Note: the PDK is modified. The flow below ran on IHP SG13G2 with a modified .lib file, in which the cells' delays, pin capacitances and power were randomly rescaled. The results are therefore not those of the original IHP SG13G2. The other PDK files (.lef, .gds, wire RC) are unchanged.

--- config.mk ---
export PLATFORM = ihp-sg13g2
export DESIGN_NAME = rf_write_arbiter
export DESIGN_NICKNAME = d
export VERILOG_FILES = /design/src/rtl/rf_write_arbiter.sv
export SDC_FILE = /design/constraint.sdc
export NUM_CORES = 1
export LEC_CHECK = 0
export ABC_AREA = 1
export ABC_CLOCK_PERIOD_IN_PS = 1200
export BUFFER_PORTS_ARGS = -buffer_cell sg13g2_buf_2
export CELL_PAD_IN_SITES_DETAIL_PLACEMENT = 1
export CELL_PAD_IN_SITES_GLOBAL_PLACEMENT = 1
export CORE_UTILIZATION = 35
export DETAILED_ROUTE_END_ITERATION = 7
export LIB_FILES = /design/modified/sg13g2_stdcell_typ_1p20V_25C.lib
export PLACE_DENSITY_LB_ADDON = 0.1
export SYNTH_ARGS = -nofsm -noshare
export SYNTH_HDL_FRONTEND = slang
export SYNTH_SLANG_ARGS = --single-unit
--- constraint.sdc ---
create_clock -name clk -period 1.2 [get_ports clk]
set_input_delay 0.06 -clock clk [delete_from_list [all_inputs] [get_ports clk]]
set_output_delay 0.06 -clock clk [all_outputs]
set_load 0.005 [all_outputs]
--- src/rtl/rf_write_arbiter.sv ---
// Register-file write-port arbiter: pipeline write-back has fixed priority over the multi-cycle unit.
// Define RF_ARB_STARVE_EN to enable the wait counter and the Stall_req bubble request.
module rf_write_arbiter #(
   parameter int unsigned STARVE_LIMIT = 4
) (
   input  logic        clk,
   input  logic        Reset,
   input  logic [31:0] WB_PD_in,
   input  logic [4:0]  WB_RD_in,
   input  logic        WB_RF_LE_in,
   input  logic        MC_valid,
   input  logic [4:0]  MC_RD,
   input  logic [31:0] MC_PD,
   output logic        MC_ready,
   output logic [31:0] RF_PW,
   output logic [4:0]  RF_RW,
   output logic        RF_LE,
   output logic        Stall_req
);

   logic        p_eff;
   logic        m_eff;
   logic [31:0] rf_pw_q, rf_pw_d;
   logic [4:0]  rf_rw_q, rf_rw_d;
   logic        rf_le_q, rf_le_d;

   // Writes to R0 are never effective, so they lose arbitration and leave RF_LE low.
   always_comb begin
      p_eff = WB_RF_LE_in && (WB_RD_in != 5'd0);
      m_eff = MC_valid && (MC_RD != 5'd0);
   end

   assign MC_ready = ~p_eff;

   always_comb begin
      rf_pw_d = rf_pw_q;
      rf_rw_d = rf_rw_q;
      rf_le_d = 1'b0;
      if (p_eff) begin
         rf_pw_d = WB_PD_in;
         rf_rw_d = WB_RD_in;
         rf_le_d = 1'b1;
      end else if (m_eff) begin
         rf_pw_d = MC_PD;
         rf_rw_d = MC_RD;
         rf_le_d = 1'b1;
      end
   end

   always_ff @(posedge clk or negedge Reset) begin
      if (!Reset) begin
         rf_pw_q <= 32'd0;
         rf_rw_q <= 5'd0;
         rf_le_q <= 1'b0;
      end else begin
         rf_pw_q <= rf_pw_d;
         rf_rw_q <= rf_rw_d;
         rf_le_q <= rf_le_d;
      end
   end

   assign RF_PW = rf_pw_q;
   assign RF_RW = rf_rw_q;
   assign RF_LE = rf_le_q;

`ifdef RF_ARB_STARVE_EN
   localparam logic [3:0] Limit = 4'(STARVE_LIMIT);

   logic       m_xfer;
   logic [3:0] wait_cnt_q, wait_cnt_d;
   logic       stall_q, stall_d;

   assign m_xfer = MC_valid & MC_ready;

   // Stall is registered alongside the counter so it rises in the cycle the counter hits the limit.
   always_comb begin
      wait_cnt_d = wait_cnt_q;
      if (!MC_valid || m_xfer) begin
         wait_cnt_d = 4'd0;
      end else if (wait_cnt_q < Limit) begin
         wait_cnt_d = wait_cnt_q + 4'd1;
      end
      stall_d = (wait_cnt_d == Limit);
   end

   always_ff @(posedge clk or negedge Reset) begin
      if (!Reset) begin
         wait_cnt_q <= 4'd0;
         stall_q    <= 1'b0;
      end else begin
         wait_cnt_q <= wait_cnt_d;
         stall_q    <= stall_d;
      end
   end

   assign Stall_req = stall_q;
`else
   assign Stall_req = 1'b0;
`endif

endmodule

--- ihp-sg13g2_excerpts/config.mk ---
# From ihp-sg13g2/config.mk (excerpt)
# A value set with ?= is a default, which the design's own settings replace.
export DONT_USE_CELLS += \
sg13g2_lgcp_1 \
sg13g2_sighold \
sg13g2_slgcp_1 \
sg13g2_dfrbp_2
export MIN_ROUTING_LAYER    ?= Metal2
export MAX_ROUTING_LAYER    ?= Metal5
--- ihp-sg13g2_excerpts/tech.lef ---
# From ihp-sg13g2/lef/sg13g2_tech.lef (excerpt)
LAYER Metal1
  TYPE ROUTING ;
  DIRECTION HORIZONTAL ;
  PITCH 0.42 ;
  WIDTH 0.16 ;
END Metal1
LAYER Metal2
  TYPE ROUTING ;
  DIRECTION VERTICAL ;
  PITCH 0.48 ;
  WIDTH 0.20 ;
END Metal2
LAYER Metal3
  TYPE ROUTING ;
  DIRECTION HORIZONTAL ;
  PITCH 0.42 ;
  WIDTH 0.20 ;
END Metal3
LAYER Metal4
  TYPE ROUTING ;
  DIRECTION VERTICAL ;
  PITCH 0.48 ;
  WIDTH 0.20 ;
END Metal4
LAYER Metal5
  TYPE ROUTING ;
  DIRECTION HORIZONTAL ;
  PITCH 0.42 ;
  WIDTH 0.20 ;
END Metal5
# From ihp-sg13g2/lef/sg13g2_stdcell.lef (excerpt)
SITE CoreSite
  CLASS CORE ;
  SIZE 0.48 BY 3.78 ;
END CoreSite
--- ihp-sg13g2_excerpts/setRC.tcl ---
# From ihp-sg13g2/setRC.tcl (excerpt)
# Resistance in kohm and capacitance in pF, per um of wire. Final timing uses extracted values instead.
set_layer_rc -layer Metal2 -resistance 2.53519E-03 -capacitance 1.69121E-04
set_layer_rc -layer Metal3 -resistance 1.54329E-03 -capacitance 1.82832E-04
set_layer_rc -layer Metal4 -resistance 6.31424E-04 -capacitance 1.66454E-04
set_layer_rc -layer Metal5 -resistance 6.84051E-04 -capacitance 8.57431E-05
set_wire_rc -signal -resistance 2.07259E-03 -capacitance 1.73072E-04
set_wire_rc -clock -resistance 2.48603E-03 -capacitance 1.44812E-04
--- ihp-sg13g2_excerpts/modified/cells.lib ---
/* modified .lib (not the original values) */
/* An excerpt, not the whole library; the values are the modified ones that the flow read. Cells:
   for some kinds of gate, the type with the most instances after synthesis of the first run. Some
   cells of the worst setup path after synthesis of the first run are included. Delay tables are
   given for some arcs of that path, cut to the rows and columns near its slews and loads. Of an
   arc's conditions, only those that set its delay on the path are kept. Further tables are
   examples, with their first few index points only. Everything else is left out. */
/* /design/modified/sg13g2_stdcell_typ_1p20V_25C.lib (modified) */
library (sg13g2_stdcell_typ_1p20V_25C) {
  delay_model : table_lookup;
  capacitive_load_unit (1,pf);
  leakage_power_unit : "1pW";
  time_unit : "1ns";
  voltage_unit : "1V";
  nom_voltage : 1.2;
  power_lut_template (POWER_7x7ds1) {
    variable_1 : input_transition_time;
    variable_2 : total_output_net_capacitance;
  }
  lu_table_template (TIMING_DELAY_7x7ds1) {
    variable_1 : input_net_transition;
    variable_2 : total_output_net_capacitance;
  }
  power_lut_template (passive_POWER_7x1ds1) {
    variable_1 : input_transition_time;
  }
  cell (sg13g2_a21oi_1) {
    area : 9.072;
    cell_leakage_power : 289.627;
    pin (Y) {
      direction : "output";
      function : "!((A1*A2)+B1)";
      internal_power () {
        related_pin : "B1";
        rise_power (POWER_7x7ds1) {
          index_1 ("0.0186, 0.0966");
          index_2 ("0.001, 0.0234, 0.039");
          values ( \
            "0.00273393, 0.0032794, 0.00322908", \
            "0.00266146, 0.00297601, 0.00303457" \
          );
        }
      }
    }
    pin (A1) {
      direction : "input";
      capacitance : 0.00358656;
    }
    pin (A2) {
      direction : "input";
      capacitance : 0.00362889;
    }
    pin (B1) {
      direction : "input";
      capacitance : 0.00342517;
    }
  }
  cell (sg13g2_a21oi_2) {
    area : 14.5152;
    pin (Y) {
      direction : "output";
      function : "!((A1*A2)+B1)";
      timing () {
        related_pin : "A1";
        timing_sense : negative_unate;
        timing_type : combinational;
        cell_fall (TIMING_DELAY_7x7ds1) {
          index_1 ("0.0186, 0.0966, 0.174");
          index_2 ("0.001, 0.0468");
          values ( \
            "0.0324851, 0.120266", \
            "0.0573515, 0.158094", \
            "0.0725988, 0.19124" \
          );
        }
      }
    }
    pin (A1) {
      direction : "input";
      capacitance : 0.00691752;
    }
    pin (A2) {
      direction : "input";
      capacitance : 0.00723553;
    }
    pin (B1) {
      direction : "input";
      capacitance : 0.00671173;
    }
  }
  cell (sg13g2_buf_1) {
    area : 7.2576;
    cell_leakage_power : 202.983;
    pin (X) {
      direction : "output";
      function : "A";
    }
    pin (A) {
      direction : "input";
      capacitance : 0.0027387;
    }
  }
  cell (sg13g2_buf_2) {
    area : 9.072;
    pin (X) {
      direction : "output";
      function : "A";
      timing () {
        related_pin : "A";
        timing_sense : positive_unate;
        timing_type : combinational;
        cell_rise (TIMING_DELAY_7x7ds1) {
          index_1 ("0.0966, 0.174");
          index_2 ("0.001, 0.0468");
          values ( \
            "0.0720015, 0.126837", \
            "0.0906544, 0.14663" \
          );
        }
      }
    }
    pin (A) {
      direction : "input";
      capacitance : 0.0031693;
    }
  }
  cell (sg13g2_dfrbpq_1) {
    area : 48.9888;
    cell_leakage_power : 638.145;
    pin (Q) {
      direction : "output";
      function : "IQ";
      timing () {
        related_pin : "CLK";
        timing_sense : non_unate;
        timing_type : rising_edge;
        cell_rise (TIMING_DELAY_7x7ds1) {
          index_1 ("0.0186, 0.0966, 0.174");
          index_2 ("0.001, 0.0234");
          values ( \
            "0.203206, 0.288023", \
            "0.252048, 0.337613", \
            "0.285418, 0.370825" \
          );
        }
      }
    }
    pin (CLK) {
      direction : "input";
      capacitance : 0.00274198;
      internal_power () {
        rise_power (passive_POWER_7x1ds1) {
          index_1 ("0.0186, 0.0966, 0.174");
          values ( \
            "0.0141399, 0.0136454, 0.0136792" \
          );
        }
      }
    }
    pin (D) {
      direction : "input";
      capacitance : 0.00140542;
    }
    pin (RESET_B) {
      direction : "input";
      capacitance : 0.00503579;
    }
    ff (IQ,IQN) {
      clear : "RESET_B'";
      clocked_on : "CLK";
      next_state : "D";
    }
  }
  cell (sg13g2_inv_1) {
    area : 5.4432;
    cell_leakage_power : 105.845;
    pin (Y) {
      direction : "output";
      function : "!(A)";
      timing () {
        related_pin : "A";
        timing_sense : negative_unate;
        timing_type : combinational;
        cell_rise (TIMING_DELAY_7x7ds1) {
          index_1 ("0.0186, 0.0966, 0.174");
          index_2 ("0.001, 0.0234");
          values ( \
            "0.0160405, 0.0662196", \
            "0.0310701, 0.0993556", \
            "0.0385783, 0.125603" \
          );
        }
      }
    }
    pin (A) {
      direction : "input";
      capacitance : 0.00407178;
    }
  }
  cell (sg13g2_nand2_1) {
    area : 7.2576;
    cell_leakage_power : 107.244;
    pin (Y) {
      direction : "output";
      function : "!(A*B)";
      timing () {
        related_pin : "A";
        timing_sense : negative_unate;
        timing_type : combinational;
        cell_fall (TIMING_DELAY_7x7ds1) {
          index_1 ("0.0186, 0.0966");
          index_2 ("0.001, 0.0234");
          values ( \
            "0.0352747, 0.145246", \
            "0.0619295, 0.193751" \
          );
        }
      }
    }
    pin (A) {
      direction : "input";
      capacitance : 0.0040403;
    }
    pin (B) {
      direction : "input";
      capacitance : 0.00416937;
    }
  }
  cell (sg13g2_nor2_1) {
    area : 7.2576;
    cell_leakage_power : 113.605;
    pin (Y) {
      direction : "output";
      function : "!(A+B)";
    }
    pin (A) {
      direction : "input";
      capacitance : 0.00428736;
    }
    pin (B) {
      direction : "input";
      capacitance : 0.00411587;
    }
  }
  cell (sg13g2_nor2_2) {
    area : 10.8864;
    pin (Y) {
      direction : "output";
      function : "!(A+B)";
      timing () {
        related_pin : "A";
        timing_sense : negative_unate;
        timing_type : combinational;
        cell_rise (TIMING_DELAY_7x7ds1) {
          index_1 ("0.0186, 0.0966, 0.174");
          index_2 ("0.0234, 0.039");
          values ( \
            "0.0987688, 0.140951", \
            "0.127315, 0.170237", \
            "0.149479, 0.194905" \
          );
        }
      }
    }
    pin (A) {
      direction : "input";
      capacitance : 0.00818268;
    }
    pin (B) {
      direction : "input";
      capacitance : 0.00790209;
    }
  }
  cell (sg13g2_o21ai_1) {
    area : 9.072;
    cell_leakage_power : 243.149;
    pin (Y) {
      direction : "output";
      function : "!((A1+A2)*B1)";
      timing () {
        related_pin : "B1";
        timing_sense : negative_unate;
        timing_type : combinational;
        when : "(!A1 * A2)";
        cell_rise (TIMING_DELAY_7x7ds1) {
          index_1 ("0.0186, 0.0966");
          index_2 ("0.001, 0.0234");
          values ( \
            "0.0193964, 0.0768586", \
            "0.0369941, 0.108969" \
          );
        }
      }
      internal_power () {
        related_pin : "B1";
        rise_power (POWER_7x7ds1) {
          index_1 ("0.0186, 0.0966, 0.174");
          index_2 ("0.001, 0.0234, 0.039");
          values ( \
            "0.00186423, 0.00242956, 0.00242117", \
            "0.00169541, 0.00216974, 0.00221264", \
            "0.00185863, 0.00201051, 0.0021606" \
          );
        }
      }
    }
    pin (A1) {
      direction : "input";
      capacitance : 0.00380985;
    }
    pin (A2) {
      direction : "input";
      capacitance : 0.00377488;
    }
    pin (B1) {
      direction : "input";
      capacitance : 0.00362688;
    }
  }
  cell (sg13g2_tielo) {
    area : 7.2576;
    cell_leakage_power : 132.472;
    pin (L_LO) {
      direction : "output";
      function : "0";
    }
  }
}
The following results are with the modified .lib, not the original.
== Word-level counts from Yosys, hierarchy flattened ==
Cells that the tools add are included.

* Register bits after elaboration: 38
* Word-level logic and storage cells: 15

* Bitwise logic cells: 1
* Reductions and logical operators: 5
* Mux-type cells: 6

{| class="wikitable"
|+ Operators with widths
! kind !! number
|-
| 32-bit 2-to-1 mux || 2
|-
| 5-bit 2-to-1 mux || 2
|-
| 5-bit nonzero test || 2
|-
| 1-bit logical AND || 2
|-
| 1-bit 2-to-1 mux || 2
|-
| 2-bit nonzero test || 1
|-
| 1-bit inverter || 1
|}

== Longest topological paths before layout ==
Gate-level depths: netlist of the first run.

* Depth in word-level cells: 4
* Mapped depth: 8
* Gate-level depth less buffers: 6

== Worst setup path after synthesis of the first run ==
No wires, ideal clock.

* Kind: input -> register
* From: input port WB_RD_in[3]
* To: register rf_pw_q[0] (netlist: RF_PW[0])
* Path buffers: 1
* Path slack: 0.366 ns
* Library setup time: 0.160 ns
* Data arrival time: 0.674 ns
* Cell stages on the path: 6
* Cells stage by stage: nor3_1 > a21oi_2 > nor2_2 > buf_2 > nand2_1 > o21ai_1

* Longest elaborated chain between the ends: 3

{| class="wikitable"
|+ Ends and longest elaborated chain
! what !! RTL line !! RTL
|-
| from (decl) || 9 || <nowiki>input logic [4:0] WB_RD_in,</nowiki>
|-
| 5-bit nonzero test * || 29 || <nowiki>p_eff = WB_RF_LE_in && (WB_RD_in != 5'd0);</nowiki>
|-
| 1-bit logical AND * || 29 ||
|-
| 32-bit 2-to-1 mux / 2-bit nonzero test (equally long branches) || -- ||
|-
| to (signal assigned) || 56 || <nowiki>rf_pw_q <= rf_pw_d;</nowiki>
|-
| to (decl) || 23 || <nowiki>logic [31:0] rf_pw_q, rf_pw_d;</nowiki>
|}

Mark *: on every way between the ends. The rest lies on a longest branch, timed or not.
A chain may end at the register's enable or synchronous reset.

== Worst setup path after layout of the first run ==
* From: input port WB_RD_in[2]
* To: register rf_pw_q[31] (netlist: RF_PW[31])

Same word-level chain as after synthesis.

== Use of the excerpt's cells after synthesis of the first run ==
{| class="wikitable"
|+ Instances and area
! cell type !! number !! total area (sq um)
|-
| o21ai_1 || 44 || 399.2
|-
| dfrbpq_1 || 38 || 1861.6
|-
| nor2_1 || 37 || 268.5
|-
| nand2_1 || 35 || 254.0
|-
| a21oi_1 || 34 || 308.4
|-
| buf_1 || 12 || 87.1
|-
| inv_1 || 9 || 49.0
|-
| buf_2 || 3 || 27.2
|-
| a21oi_2 || 2 || 29.0
|-
| nor2_2 || 1 || 10.9
|-
| tielo || 1 || 7.3
|-
| types not in the excerpt (1) || 2 || 18.1
|-
| all cells || 218 || 3320.4
|}

== Worst setup path after synthesis of the first run, arc by arc ==
No wires, ideal clock.

* Kind: input -> register
* Arrival at the input port: 0.0600 ns

{| class="wikitable"
|+ Arc by arc
! cell type !! arc !! edge in and out !! input slew (ns) !! load capacitance (pF) !! arc delay (ns) !! arrival at the output (ns)
|-
| nor3_1 || A -> Y || fall -> rise || 0.0000 || 0.0068 || 0.1139 || 0.1739
|-
| a21oi_2 || A1 -> Y || rise -> fall || 0.1145 || 0.0297 || 0.1266 || 0.3006
|-
| nor2_2 || A -> Y || fall -> rise || 0.1031 || 0.0302 || 0.1480 || 0.4486
|-
| buf_2 || A -> X || rise -> rise || 0.1372 || 0.0410 || 0.1302 || 0.5788
|-
| nand2_1 || A -> Y || rise -> fall || 0.0727 || 0.0035 || 0.0678 || 0.6466
|-
| o21ai_1 || B1 -> Y || fall -> rise || 0.0498 || 0.0014 || 0.0276 || 0.6742
|}

* Data arrival time: 0.6742 ns
* Data required time: 1.0405 ns
* Path slack: 0.3663 ns

The following results are with the modified .lib, not the original.
==> qor.txt, run 1 <==
status: completed
initial antenna violation count: 0
I/O pin cnt: 118
max-fanout violation count: 0
DRC: 0
cell-internal power: 2980 uW
Setup Buffers After CTS: 0
Net Switching: 566 uW
Die Area: 17500 um^2
first-pass GRT wire length: 14.7 mm
Yosys cell types: 12
CP arrival: 790 ps
Die X: 132 um
max_slew headroom: 93.4%
die height: 132 um
Sequential Power Share: 67.2%
cell taking the most area after synthesis: dfrbpq_1
Comb power frac: 13.3%
placed cells: 352
fin nets: 441
First-pass DRT Iterations: 4
startpoint types: input port
worst-path cell chain: buf_2 > nor2_1 > nand2_1 > o21ai_1 > buf_1 > buf_1 > nor2_1 > o21ai_1
Tmin final: 787 ps
clock net sink count: 38
Hold Violations, Final: 0
clock transition at the registers of the reported paths: 30 ps
core area: 9160 um^2
Compound-Gate Fraction of Synth Area: 22.2%
Required @ worst endpoint: 1210 ps
largest net degree at the start of global routing: 9
Post-synth top cells: o21ai_1 (44), dfrbpq_1 (38), nor2_1 (37)
post-synth net total: 296
Seq/Total Area, Yosys: 56.1%
leakage: 0.579 uW
power per cell area: 761 nW/um^2
largest buffer count on any clock path: 2
TritonCTS clock tree: done
Routed Antenna Nets: 0
RSZ-0062 raised after global routing: false
worst-margin pin slew: 165 ps
final cell count without fillers: 363
wire per inst: 27.0 um
worst setup path class: input port to flip-flop
crit share post-route: 65.6%
multiplexer area fraction after synthesis: 0%
initial DRC count: 112
Mapped Avg Cell Area: 15.2 um^2
worst-skew pair later-pin latency: 170 ps
DRT Wirelength: 9.79 mm
CP Capture Type: flip-flop
Hold Crit Class: input port to flip-flop
share of cells above drive strength 1: 36.6%
Synth Register Bits: 38
H-tree levels: 3
Initial Util: 36.2%
number of diodes: 0
total CTS buffers: 9
CP peak stage delay: 130 ps
Synth Instances: 218
row cnt: 25
via count of the first global-routing pass: 2089
most frequent cell after synthesis: o21ai_1
# Max-Cap Violations: 0
post-synth top area share: 56.1%
Max VDD drop: 7040 uV
Ys Warns: 1
Slowest-stage cell, CP: buf_1
Min Hold Slack: 76.6 ps
number of vias in the routed layout: 1879
max-slew violations: 0
xor/xnor share of the synthesized area: 0%
post-synthesis simple-gate area fraction: 16.6%
vias per cell: 5.18
Placer Congestion: 0.529
Clock Tree Root: buf_4
Area growth syn-to-layout: 40.3%
setup ws final: 413 ps
FMAX: 1270 MHz
CP max FO: 5
hold buffer count at CTS: 0
ys flop type: dfrbpq_1
dpl hpwl: 8.04 mm
global route total overflow: 0
Post-Place Worst Slack: 227 ps
clock skew: 0 ps
final number of setup-violating endpoints: 0
largest cells by area after synthesis: dfrbpq_1 (56%), o21ai_1 (12%), a21oi_1 (9.3%)
cts repair resizes: 0
synthesized area: 3320 um^2
Clock power frac: 19.5%
n_taps: 0
Overall Global Routing Usage: 7.71%
Final TNS setup: 0 ps
largest family of logic cells by synthesized area: compound AO/OA/AOI/OAI gates
switch share: 16.0%
IO buf count: 116
cells in the final DEF (no fill, tap or decap):
| master | n |
|---|---|
| a21oi_1 | 34 |
| a21oi_2 | 2 |
| buf_1 | 30 |
| buf_2 | 120 |
| buf_4 | 10 |
| dfrbpq_1 | 38 |
| inv_1 | 9 |
| nand2_1 | 35 |
| nor2_1 | 37 |
| nor2_2 | 1 |
| nor3_1 | 2 |
| o21ai_1 | 44 |
| tielo | 1 |
final timing paths:
path | cells past startpoint | slack, ps | endpoint | start
setup / recovery | 8 | 410 | RF_PW[31]$_DFFE_PN0P_ | WB_RD_in[2]
hold / removal | 3 | 80 | RF_PW[18]$_DFFE_PN0P_ | WB_PD_in[18]
setup reg to reg | 2 | 650 | RF_PW[24]$_DFFE_PN0P_ | RF_PW[24]$_DFFE_PN0P_
hold reg to reg | 2 | 350 | RF_RW[3]$_DFFE_PN0P_ | RF_RW[3]$_DFFE_PN0P_
max in group asynchronous | 3 | 690 | RF_PW[6]$_DFFE_PN0P_ | Reset
min in group asynchronous | 1 | 140 | RF_PW[26]$_DFFE_PN0P_ | Reset
area by class of cell:
type	instances	area, um^2
clock buffer	11	145
fill	680	4510
inverter	9	49.0
multi-input combinational	155	1290
sequential	38	1860
tie	1	7.26
timing repair buffer	149	1310
sequential cells by signal (all words and copies together), names as in the netlist:
name   flops
RF_LE      1
RF_PW     32
RF_RW      5
metal layers:
layer / track usage, % / wire length (um)
Metal5: 0 / 0
Metal4: 0.404 / 149
Metal3: 11.2 / 4060
Metal2: 20.4 / 5580
per-stage QoR:
step	utilization, %	area [um^2]	total power [uW]
3_5_place_dp	49.2	4510	2880
4_1_cts	50.8	4660	3570
2_1_floorplan	-	3320	2550
6_report	50.8	4660	3540
5_1_grt	50.8	4660	3670
3_3_place_gp	49.2	4510	2870
worst max-delay path: cells and delay by family:
family,cells,cell delay (ps)
buffers and inverters,3,300
and+or+nand+nor,3,250
AOI/OAI and AO/OA,2,190
power groups by stage:
stage / combinational [uW] / clock [uW] / sequential (uW)
after global placement: 474 / 0 / 2400
after detailed placement: 480 / 0 / 2400
after CTS: 481 / 710 / 2380
after floorplan: 154 / 0 / 2390
after global routing: 521 / 763 / 2390
final: 472 / 691 / 2380
cell families (layout without fill, tap and decap cells):
group	count (synthesis)	in the layout
compound gates	80	80
buf+inv	24	169
flops	38	38
simple gates	75	75
other cells	1	1
No activity file was read; power rests on OpenSTA's default activity.
==> inputs of run 2 (changes only) <==
--- a/config.mk
+++ b/config.mk
@@ -6,11 +6,11 @@
 export NUM_CORES = 1
 export LEC_CHECK = 0
 export ABC_AREA = 1
-export ABC_CLOCK_PERIOD_IN_PS = 1200
+export ABC_CLOCK_PERIOD_IN_PS = 800
 export BUFFER_PORTS_ARGS = -buffer_cell sg13g2_buf_2
 export CELL_PAD_IN_SITES_DETAIL_PLACEMENT = 1
 export CELL_PAD_IN_SITES_GLOBAL_PLACEMENT = 1
-export CORE_UTILIZATION = 35
+export CORE_UTILIZATION = 33
 export DETAILED_ROUTE_END_ITERATION = 7
 export LIB_FILES = /design/modified/sg13g2_stdcell_typ_1p20V_25C.lib
 export PLACE_DENSITY_LB_ADDON = 0.1
==> constraint.sdc (replaced) <==
create_clock -name clk -period 0.8 [get_ports clk]
set_input_delay 0.04 -clock clk [delete_from_list [all_inputs] [get_ports clk]]
set_output_delay 0.04 -clock clk [all_outputs]
set_load 0.005 [all_outputs]
The following results are with the modified .lib, not the original.
==> qor.txt, run 2 (synthesized netlist as in run 1, its figures left out) <==
status: completed
CP bufs+invs: 3 (unchanged)
hold buffer count at CTS: 0 (unchanged)
wire length on Metal4: 102 um (-32%)
clock transition at the registers of the reported paths: 30 ps (about the same)
DRT Wirelength: 10.1 mm (+3.2%)
Hold Crit Class: input port to flip-flop
first-pass GRT wire length: 14.7 mm (-0.63%)
max reg flops: 32 (unchanged)
worst-margin pin slew: 180 ps (+14.3 ps)
initial DRC count: 69 (-38%)
critical hold path startpoint: WB_PD_in[21]
final number of setup-violating endpoints: 0 (unchanged)
Placer Congestion: 0.549 (+3.8%)
global route total overflow: 0 (unchanged)
FILL cells: 726 (+6.8%)
I/O pin cnt: 118 (unchanged)
most frequent cells in the layout: buf_2 (127), o21ai_1 (44), dfrbpq_1 (38)
Slowest-stage cell, CP: buf_4
power per cell area: 1110 nW/um^2 (+46%)
Top Layer Used: Metal4
n_taps: 0 (unchanged)
worst-path cell chain: buf_2 > nor2_2 > nand2_1 > o21ai_1 > buf_4 > buf_2 > o21ai_1 > o21ai_1 > o21ai_1
critical path launch point: WB_RD_in[2]
delay-heaviest family, CP: buffers and inverters
CP peak stage delay: 120 ps (about the same)
clock skew: 0 ps (unchanged)
Max VDD drop: 10300 uV (+46%)
CP max FO: 8 (+3)
number of diodes: 0 (unchanged)
TritonCTS clock tree: done
max-fanout violation count: 0 (unchanged)
max-slew violations: 0 (unchanged)
core area: 9810 um^2 (+7.1%)
CP Capture Type: flip-flop
Cell Area, Placed: 4700 um^2 (+4.1%)
worst setup path class: input port to flip-flop
number of vias in the routed layout: 1948 (+3.7%)
Setup Buffers After CTS: 0 (unchanged)
wire per inst: 27.2 um (+1.0%)
leakage: 0.651 uW (+13%)
dpl hpwl: 8.49 mm (+5.5%)
FMAX: 1500 MHz
fin nets: 449 (+1.8%)
multi-input gate area in the final layout: 1310 um^2 (+1.4%)
CP arrival: 690 ps (-100 ps)
Routed Antenna Nets: 0 (unchanged)
vias per cell: 5.25 (+1.4%)
clock net sink count: 38 (unchanged)
H-tree levels: 3 (unchanged)
Die X: 135 um (+2.2%)
Core Util, Final: 49.3% (-1.5 points)
row cnt: 26 (+4.0%)
largest buffer count on any clock path: 2 (unchanged)
flop2flop setup slack: 240 ps (-410 ps)
Crit path top cell by count: o21ai_1
Tmin final: 665 ps
startpoint types: input port
initial antenna violation count: 0 (unchanged)
First-pass DRT Iterations: 4 (unchanged)
Metal2 WL: 5.51 mm (-1.2%)
Overall Global Routing Usage: 7.51% (-0.20 points)
r2r startpoint: RF_PW[25]$_DFFE_PN0P_
Die Area: 18300 um^2 (+4.4%)
worst-skew pair later-pin latency: 170 ps (about the same)
die height: 135 um (+2.2%)
share of cells above drive strength 1: 40.7% (+4.1 points)
fin area: 4840 um^2 (+3.9%)
total CTS buffers: 9 (unchanged)
max_slew headroom: 92.8% (-0.57 points)
Required @ worst endpoint: 820 ps (-390 ps)
Initial Util: 33.8% (-2.4 points)
WL Metal3: 4.49 mm (+11%)
Hold Violations, Final: 0 (unchanged)
Sequential cell area: 1860 um^2 (unchanged)
DRC: 0 (unchanged)
largest net degree at the start of global routing: 9 (unchanged)
IO buf count: 116 (unchanged)
via count of the first global-routing pass: 2137 (+2.3%)
# Max-Cap Violations: 0 (unchanged)
cts repair resizes: 0 (unchanged)
Area growth syn-to-layout: 45.8%
Clock Tree Root: buf_4
crit share post-route: 83.1%
commonest non-fill, non-tap cell in the layout: buf_2
RSZ-0062 raised after global routing: false
[run 2: cell types whose count changed in the layout (fill, tap and decap cells not counted)]
cell,previous run,this run
buf_2,120,127
buf_8,0,4
nor2_2,1,2
nor3_2,0,2
nor3_1,2,0
buf_4,10,14
buf_1,30,23
nor2_1,37,36
[run 2: power breakdown]
part	internal, uW	switching (uW)
logic	427	340
clock network	591	446
registers	3500	75.6
total	4520	862
[run 2: final cells by class]
class	instances	area share, %
clock buffer	11	3.00
inverter	9	1.01
multi-input combinational	155	27.0
sequential	38	38.5
tie	1	0.150
timing repair buffer	157	30.4
[run 2: worst min-delay path, stage by stage]
cell and delay (ps):
buf_2 40, nor2_1 60, o21ai_1 40
[run 2: worst paths after layout]
check	endpoint	depth (start not counted)
setup reg to reg	RF_PW[25]$_DFFE_PN0P_	2
hold / removal	RF_PW[21]$_DFFE_PN0P_	3
max in group asynchronous	RF_PW[8]$_DFFE_PN0P_	2
hold reg to reg	RF_RW[4]$_DFFE_PN0P_	2
min in group asynchronous	RF_PW[23]$_DFFE_PN0P_	1
setup / recovery	RF_RW[0]$_DFFE_PN0P_	9
[run 2: per-layer routing]
metal,up-vias,global-route usage (%)
Metal1,1057,-
Metal2,871,19.1
Metal3,20,11.8
Metal4,0,0
Metal5,-,0
[run 2: metrics by stage]
step | worst slack, ps | hold WS (ps) | TNS [ps] | cells | power, uW
3_3_place_gp | -22.6 | 235 | -38.4 | 360 | 4360
3_5_place_dp | -44.2 | 236 | -399 | 360 | 4370
4_1_cts | 143 | 46.8 | 0 | 371 | 5410
6_report | 135 | 52.2 | 0 | 371 | 5380
2_1_floorplan | 1.93 | 166 | 0 | 218 | 3840
5_1_grt | 96.2 | 41.4 | 0 | 371 | 5570
==> inputs of run 3 (changes only) <==
--- a/config.mk
+++ b/config.mk
@@ -5,12 +5,12 @@
 export SDC_FILE = /design/constraint.sdc
 export NUM_CORES = 1
 export LEC_CHECK = 0
-export ABC_AREA = 1
+export ABC_AREA = 0
 export ABC_CLOCK_PERIOD_IN_PS = 800
 export BUFFER_PORTS_ARGS = -buffer_cell sg13g2_buf_2
 export CELL_PAD_IN_SITES_DETAIL_PLACEMENT = 1
 export CELL_PAD_IN_SITES_GLOBAL_PLACEMENT = 1
-export CORE_UTILIZATION = 33
+export CORE_UTILIZATION = 35
 export DETAILED_ROUTE_END_ITERATION = 7
 export LIB_FILES = /design/modified/sg13g2_stdcell_typ_1p20V_25C.lib
 export PLACE_DENSITY_LB_ADDON = 0.1
The following results are with the modified .lib, not the original.
==> qor.txt, run 3 <==
leakage: 0.663 uW (+1.8%)
xor/xnor share of the synthesized area: 0% (unchanged)
Min Hold Slack: 34.8 ps (-17.4 ps)
Slowest-stage cell, CP: or4_1
total CTS buffers: 9 (unchanged)
global route total overflow: 0 (unchanged)
n_taps: 0 (unchanged)
First-pass DRT Iterations: 4 (unchanged)
crit share post-route: 99.1% (+16 points)
delay-heaviest family, CP: simple AND/OR/NAND/NOR gates
# Max-Cap Violations: 0 (unchanged)
fin nets: 491 (+9.4%)
first-pass GRT wire length: 17.6 mm (+20%)
Crit path top cell by count: buf_4
number of diodes: 0 (unchanged)
Ys Warns: 1 (unchanged)
Required @ worst endpoint: 810 ps (about the same)
final number of setup-violating endpoints: 0 (unchanged)
Tmin final: 793 ps (+128 ps)
FMAX: 1260 MHz (-16%)
Seq/Total Area, Yosys: 46.9% (-9.1 points)
initial antenna violation count: 0 (unchanged)
Synth Register Bits: 38 (unchanged)
Post-synth top cells: dfrbpq_1 (38), nor2_1 (38), a21oi_1 (37)
largest cells by area after synthesis: dfrbpq_1 (47%), a221oi_1 (12%), and3_1 (10%)
Placer Congestion: 0.541 (-1.5%)
Hold Violations, Final: 0 (unchanged)
wire length on Metal4: 108 um (+5.9%)
Hold Crit Class: input port to flip-flop
CP max FO: 8 (unchanged)
worst-path cell chain: buf_16 > or4_1 > o21ai_1 > buf_4 > buf_4 > nor2_1 > a21oi_1
Max VDD drop: 9140 uV (-11%)
cell taking the most area after synthesis: dfrbpq_1
ys flop type: dfrbpq_1
max reg flops: 32 (unchanged)
commonest non-fill, non-tap cell in the layout: buf_2
Synth Instances: 248 (+14%)
setup ws final: 7.18 ps (-128 ps)
CP bufs+invs: 3 (unchanged)
max_slew headroom: 94.0% (+1.1 points)
largest buffer count on any clock path: 2 (unchanged)
wire per inst: 28.5 um (+4.7%)
synthesized area: 3970 um^2 (+20%)
Compound-Gate Fraction of Synth Area: 22.1% (-0.10 points)
core area: 10800 um^2 (+10%)
CP arrival: 800 ps (+110 ps)
share of cells above drive strength 1: 39.7% (-0.99 points)
multiplexer area fraction after synthesis: 0% (unchanged)
Die Area: 20000 um^2 (+9.3%)
post-synthesis simple-gate area fraction: 25.7% (+9.1 points)
worst setup path class: input port to flip-flop
Clock Tree Root: buf_4
post-synth top area share: 46.9% (-9.1 points)
CP peak stage delay: 280 ps (+160 ps)
Overall Global Routing Usage: 7.94% (+0.43 points)
max-fanout violation count: 0 (unchanged)
initial DRC count: 141 (+100%)
Mapped Avg Cell Area: 16.0 um^2 (+5.1%)
FILL cells: 791 (+9.0%)
vias per cell: 5.72 (+8.9%)
number of vias in the routed layout: 2361 (+21%)
via count of the first global-routing pass: 2596 (+21%)
WL Metal3: 5.01 mm (+12%)
Yosys cell types: 17 (+5)
H-tree levels: 3 (unchanged)
startpoint types: input port
clock transition at the registers of the reported paths: 30 ps (about the same)
DRC: 0 (unchanged)
max-slew violations: 0 (unchanged)
status: completed
worst-skew pair later-pin latency: 170 ps (about the same)
Routed Antenna Nets: 0 (unchanged)
RSZ-0062 raised after global routing: true
Initial Util: 36.7% (+2.8 points)
row cnt: 27 (+3.8%)
DRT Wirelength: 11.8 mm (+17%)
Area growth syn-to-layout: 45.1%
clock net sink count: 38 (unchanged)
Die X: 141 um (+4.6%)
post-synth net total: 326 (+10%)
most frequent cells in the layout: buf_2 (124), dfrbpq_1 (38), nor2_1 (37), a21oi_1 (37)
dpl hpwl: 9.65 mm (+14%)
die height: 141 um (+4.6%)
largest family of logic cells by synthesized area: simple AND/OR/NAND/NOR gates
I/O pin cnt: 118 (unchanged)
power per cell area: 961 nW/um^2 (-13%)
Metal2 WL: 6.65 mm (+21%)
largest net degree at the start of global routing: 9 (unchanged)
CP Capture Type: flip-flop
worst-margin pin slew: 151 ps (-28.4 ps)
Post-Place Worst Slack: -169 ps (-125 ps)
Core Util, Final: 53.2% (+3.9 points)
final total power: 5540 uW (+2.9%)
clock skew: 0 ps (unchanged)
TritonCTS clock tree: done
IO buf count: 116 (unchanged)
[run 3: cell types whose count changed in the layout (fill, tap and decap cells not counted), moves of 4 or more]
cell,change
buf_1,+7
a22oi_1,+5
o21ai_1,-43
a221oi_1,+32
nand2_1,-34
buf_4,+14
inv_1,-8
and2_1,+32
buf_8,+4
and3_1,+32
[run 3: path summary, 6_finish.rpt]
check | start | endpoint | slack (ps) | depth (start not counted)
min reg2reg | RF_RW[0]$_DFFE_PN0P_ | RF_RW[0]$_DFFE_PN0P_ | 410 | 2
max reg2reg | RF_PW[5]$_DFFE_PN0P_ | RF_PW[5]$_DFFE_PN0P_ | 110 | 3
min in group asynchronous | Reset | RF_PW[22]$_DFFE_PN0P_ | 130 | 1
max | WB_RD_in[1] | RF_RW[3]$_DFFE_PN0P_ | 7 | 7
min | WB_PD_in[12] | RF_PW[12]$_DFFE_PN0P_ | 30 | 3
max in group asynchronous | Reset | RF_PW[30]$_DFFE_PN0P_ | 450 | 3
[run 3: tightest hold or removal path, stage by stage]
cell and delay, ps:
buf_2 50, nor2_1 50, a21oi_1 30
[run 3: area by class of cell]
cell class | instances | area, um^2 | share of cell area, %
clock buffers | 11 | 145 | 2.52
inverters | 1 | 5.44 | 0.0945
multi-input cells | 182 | 1900 | 33.0
flip-flops and latches | 38 | 1860 | 32.3
tie cells | 1 | 7.26 | 0.126
repair buffers | 180 | 1840 | 31.9
[run 3: power breakdown]
group / internal [uW] / switching (uW)
sequential: 3480 / 95.1
clock: 592 / 455
combinational: 545 / 366
[run 3: logic make-up after synthesis]
kind of cell	Yosys count
and+or+nand+nor	106
buffers and inverters	27
DFF	38
other	1
AOI/OAI and AO/OA	76
[run 3: repair_timing]
action / CTS / global route
gates resized for setup: 1 / 10
setup endpoints to repair: 1 / 12
pin swaps: 0 / 1
setup buffers: 0 / 2
hold buffers: 0 / 0
cloned: 0 / 0
endpoints found under the hold margin: 0 / 0
[run 3: per-layer routing]
layer,part of all wire (%),GRT usage [%],vias to the layer above
Metal2,56,20.9,1065
Metal5,0.034,0,-
Metal1,-,-,1271
Metal4,0.92,0.0465,2
Metal3,43,11.9,23
[run 3: per-stage QoR]
stage / instance area [um^2] / instances / TNS, ps
2_1_floorplan: 4030 / 248 / -138
3_5_place_dp: 5500 / 400 / -5160
6_report: 5760 / 413 / 0
4_1_cts: 5650 / 411 / -1.11
3_3_place_gp: 5500 / 400 / -4460
5_1_grt: 5760 / 413 / -57.6
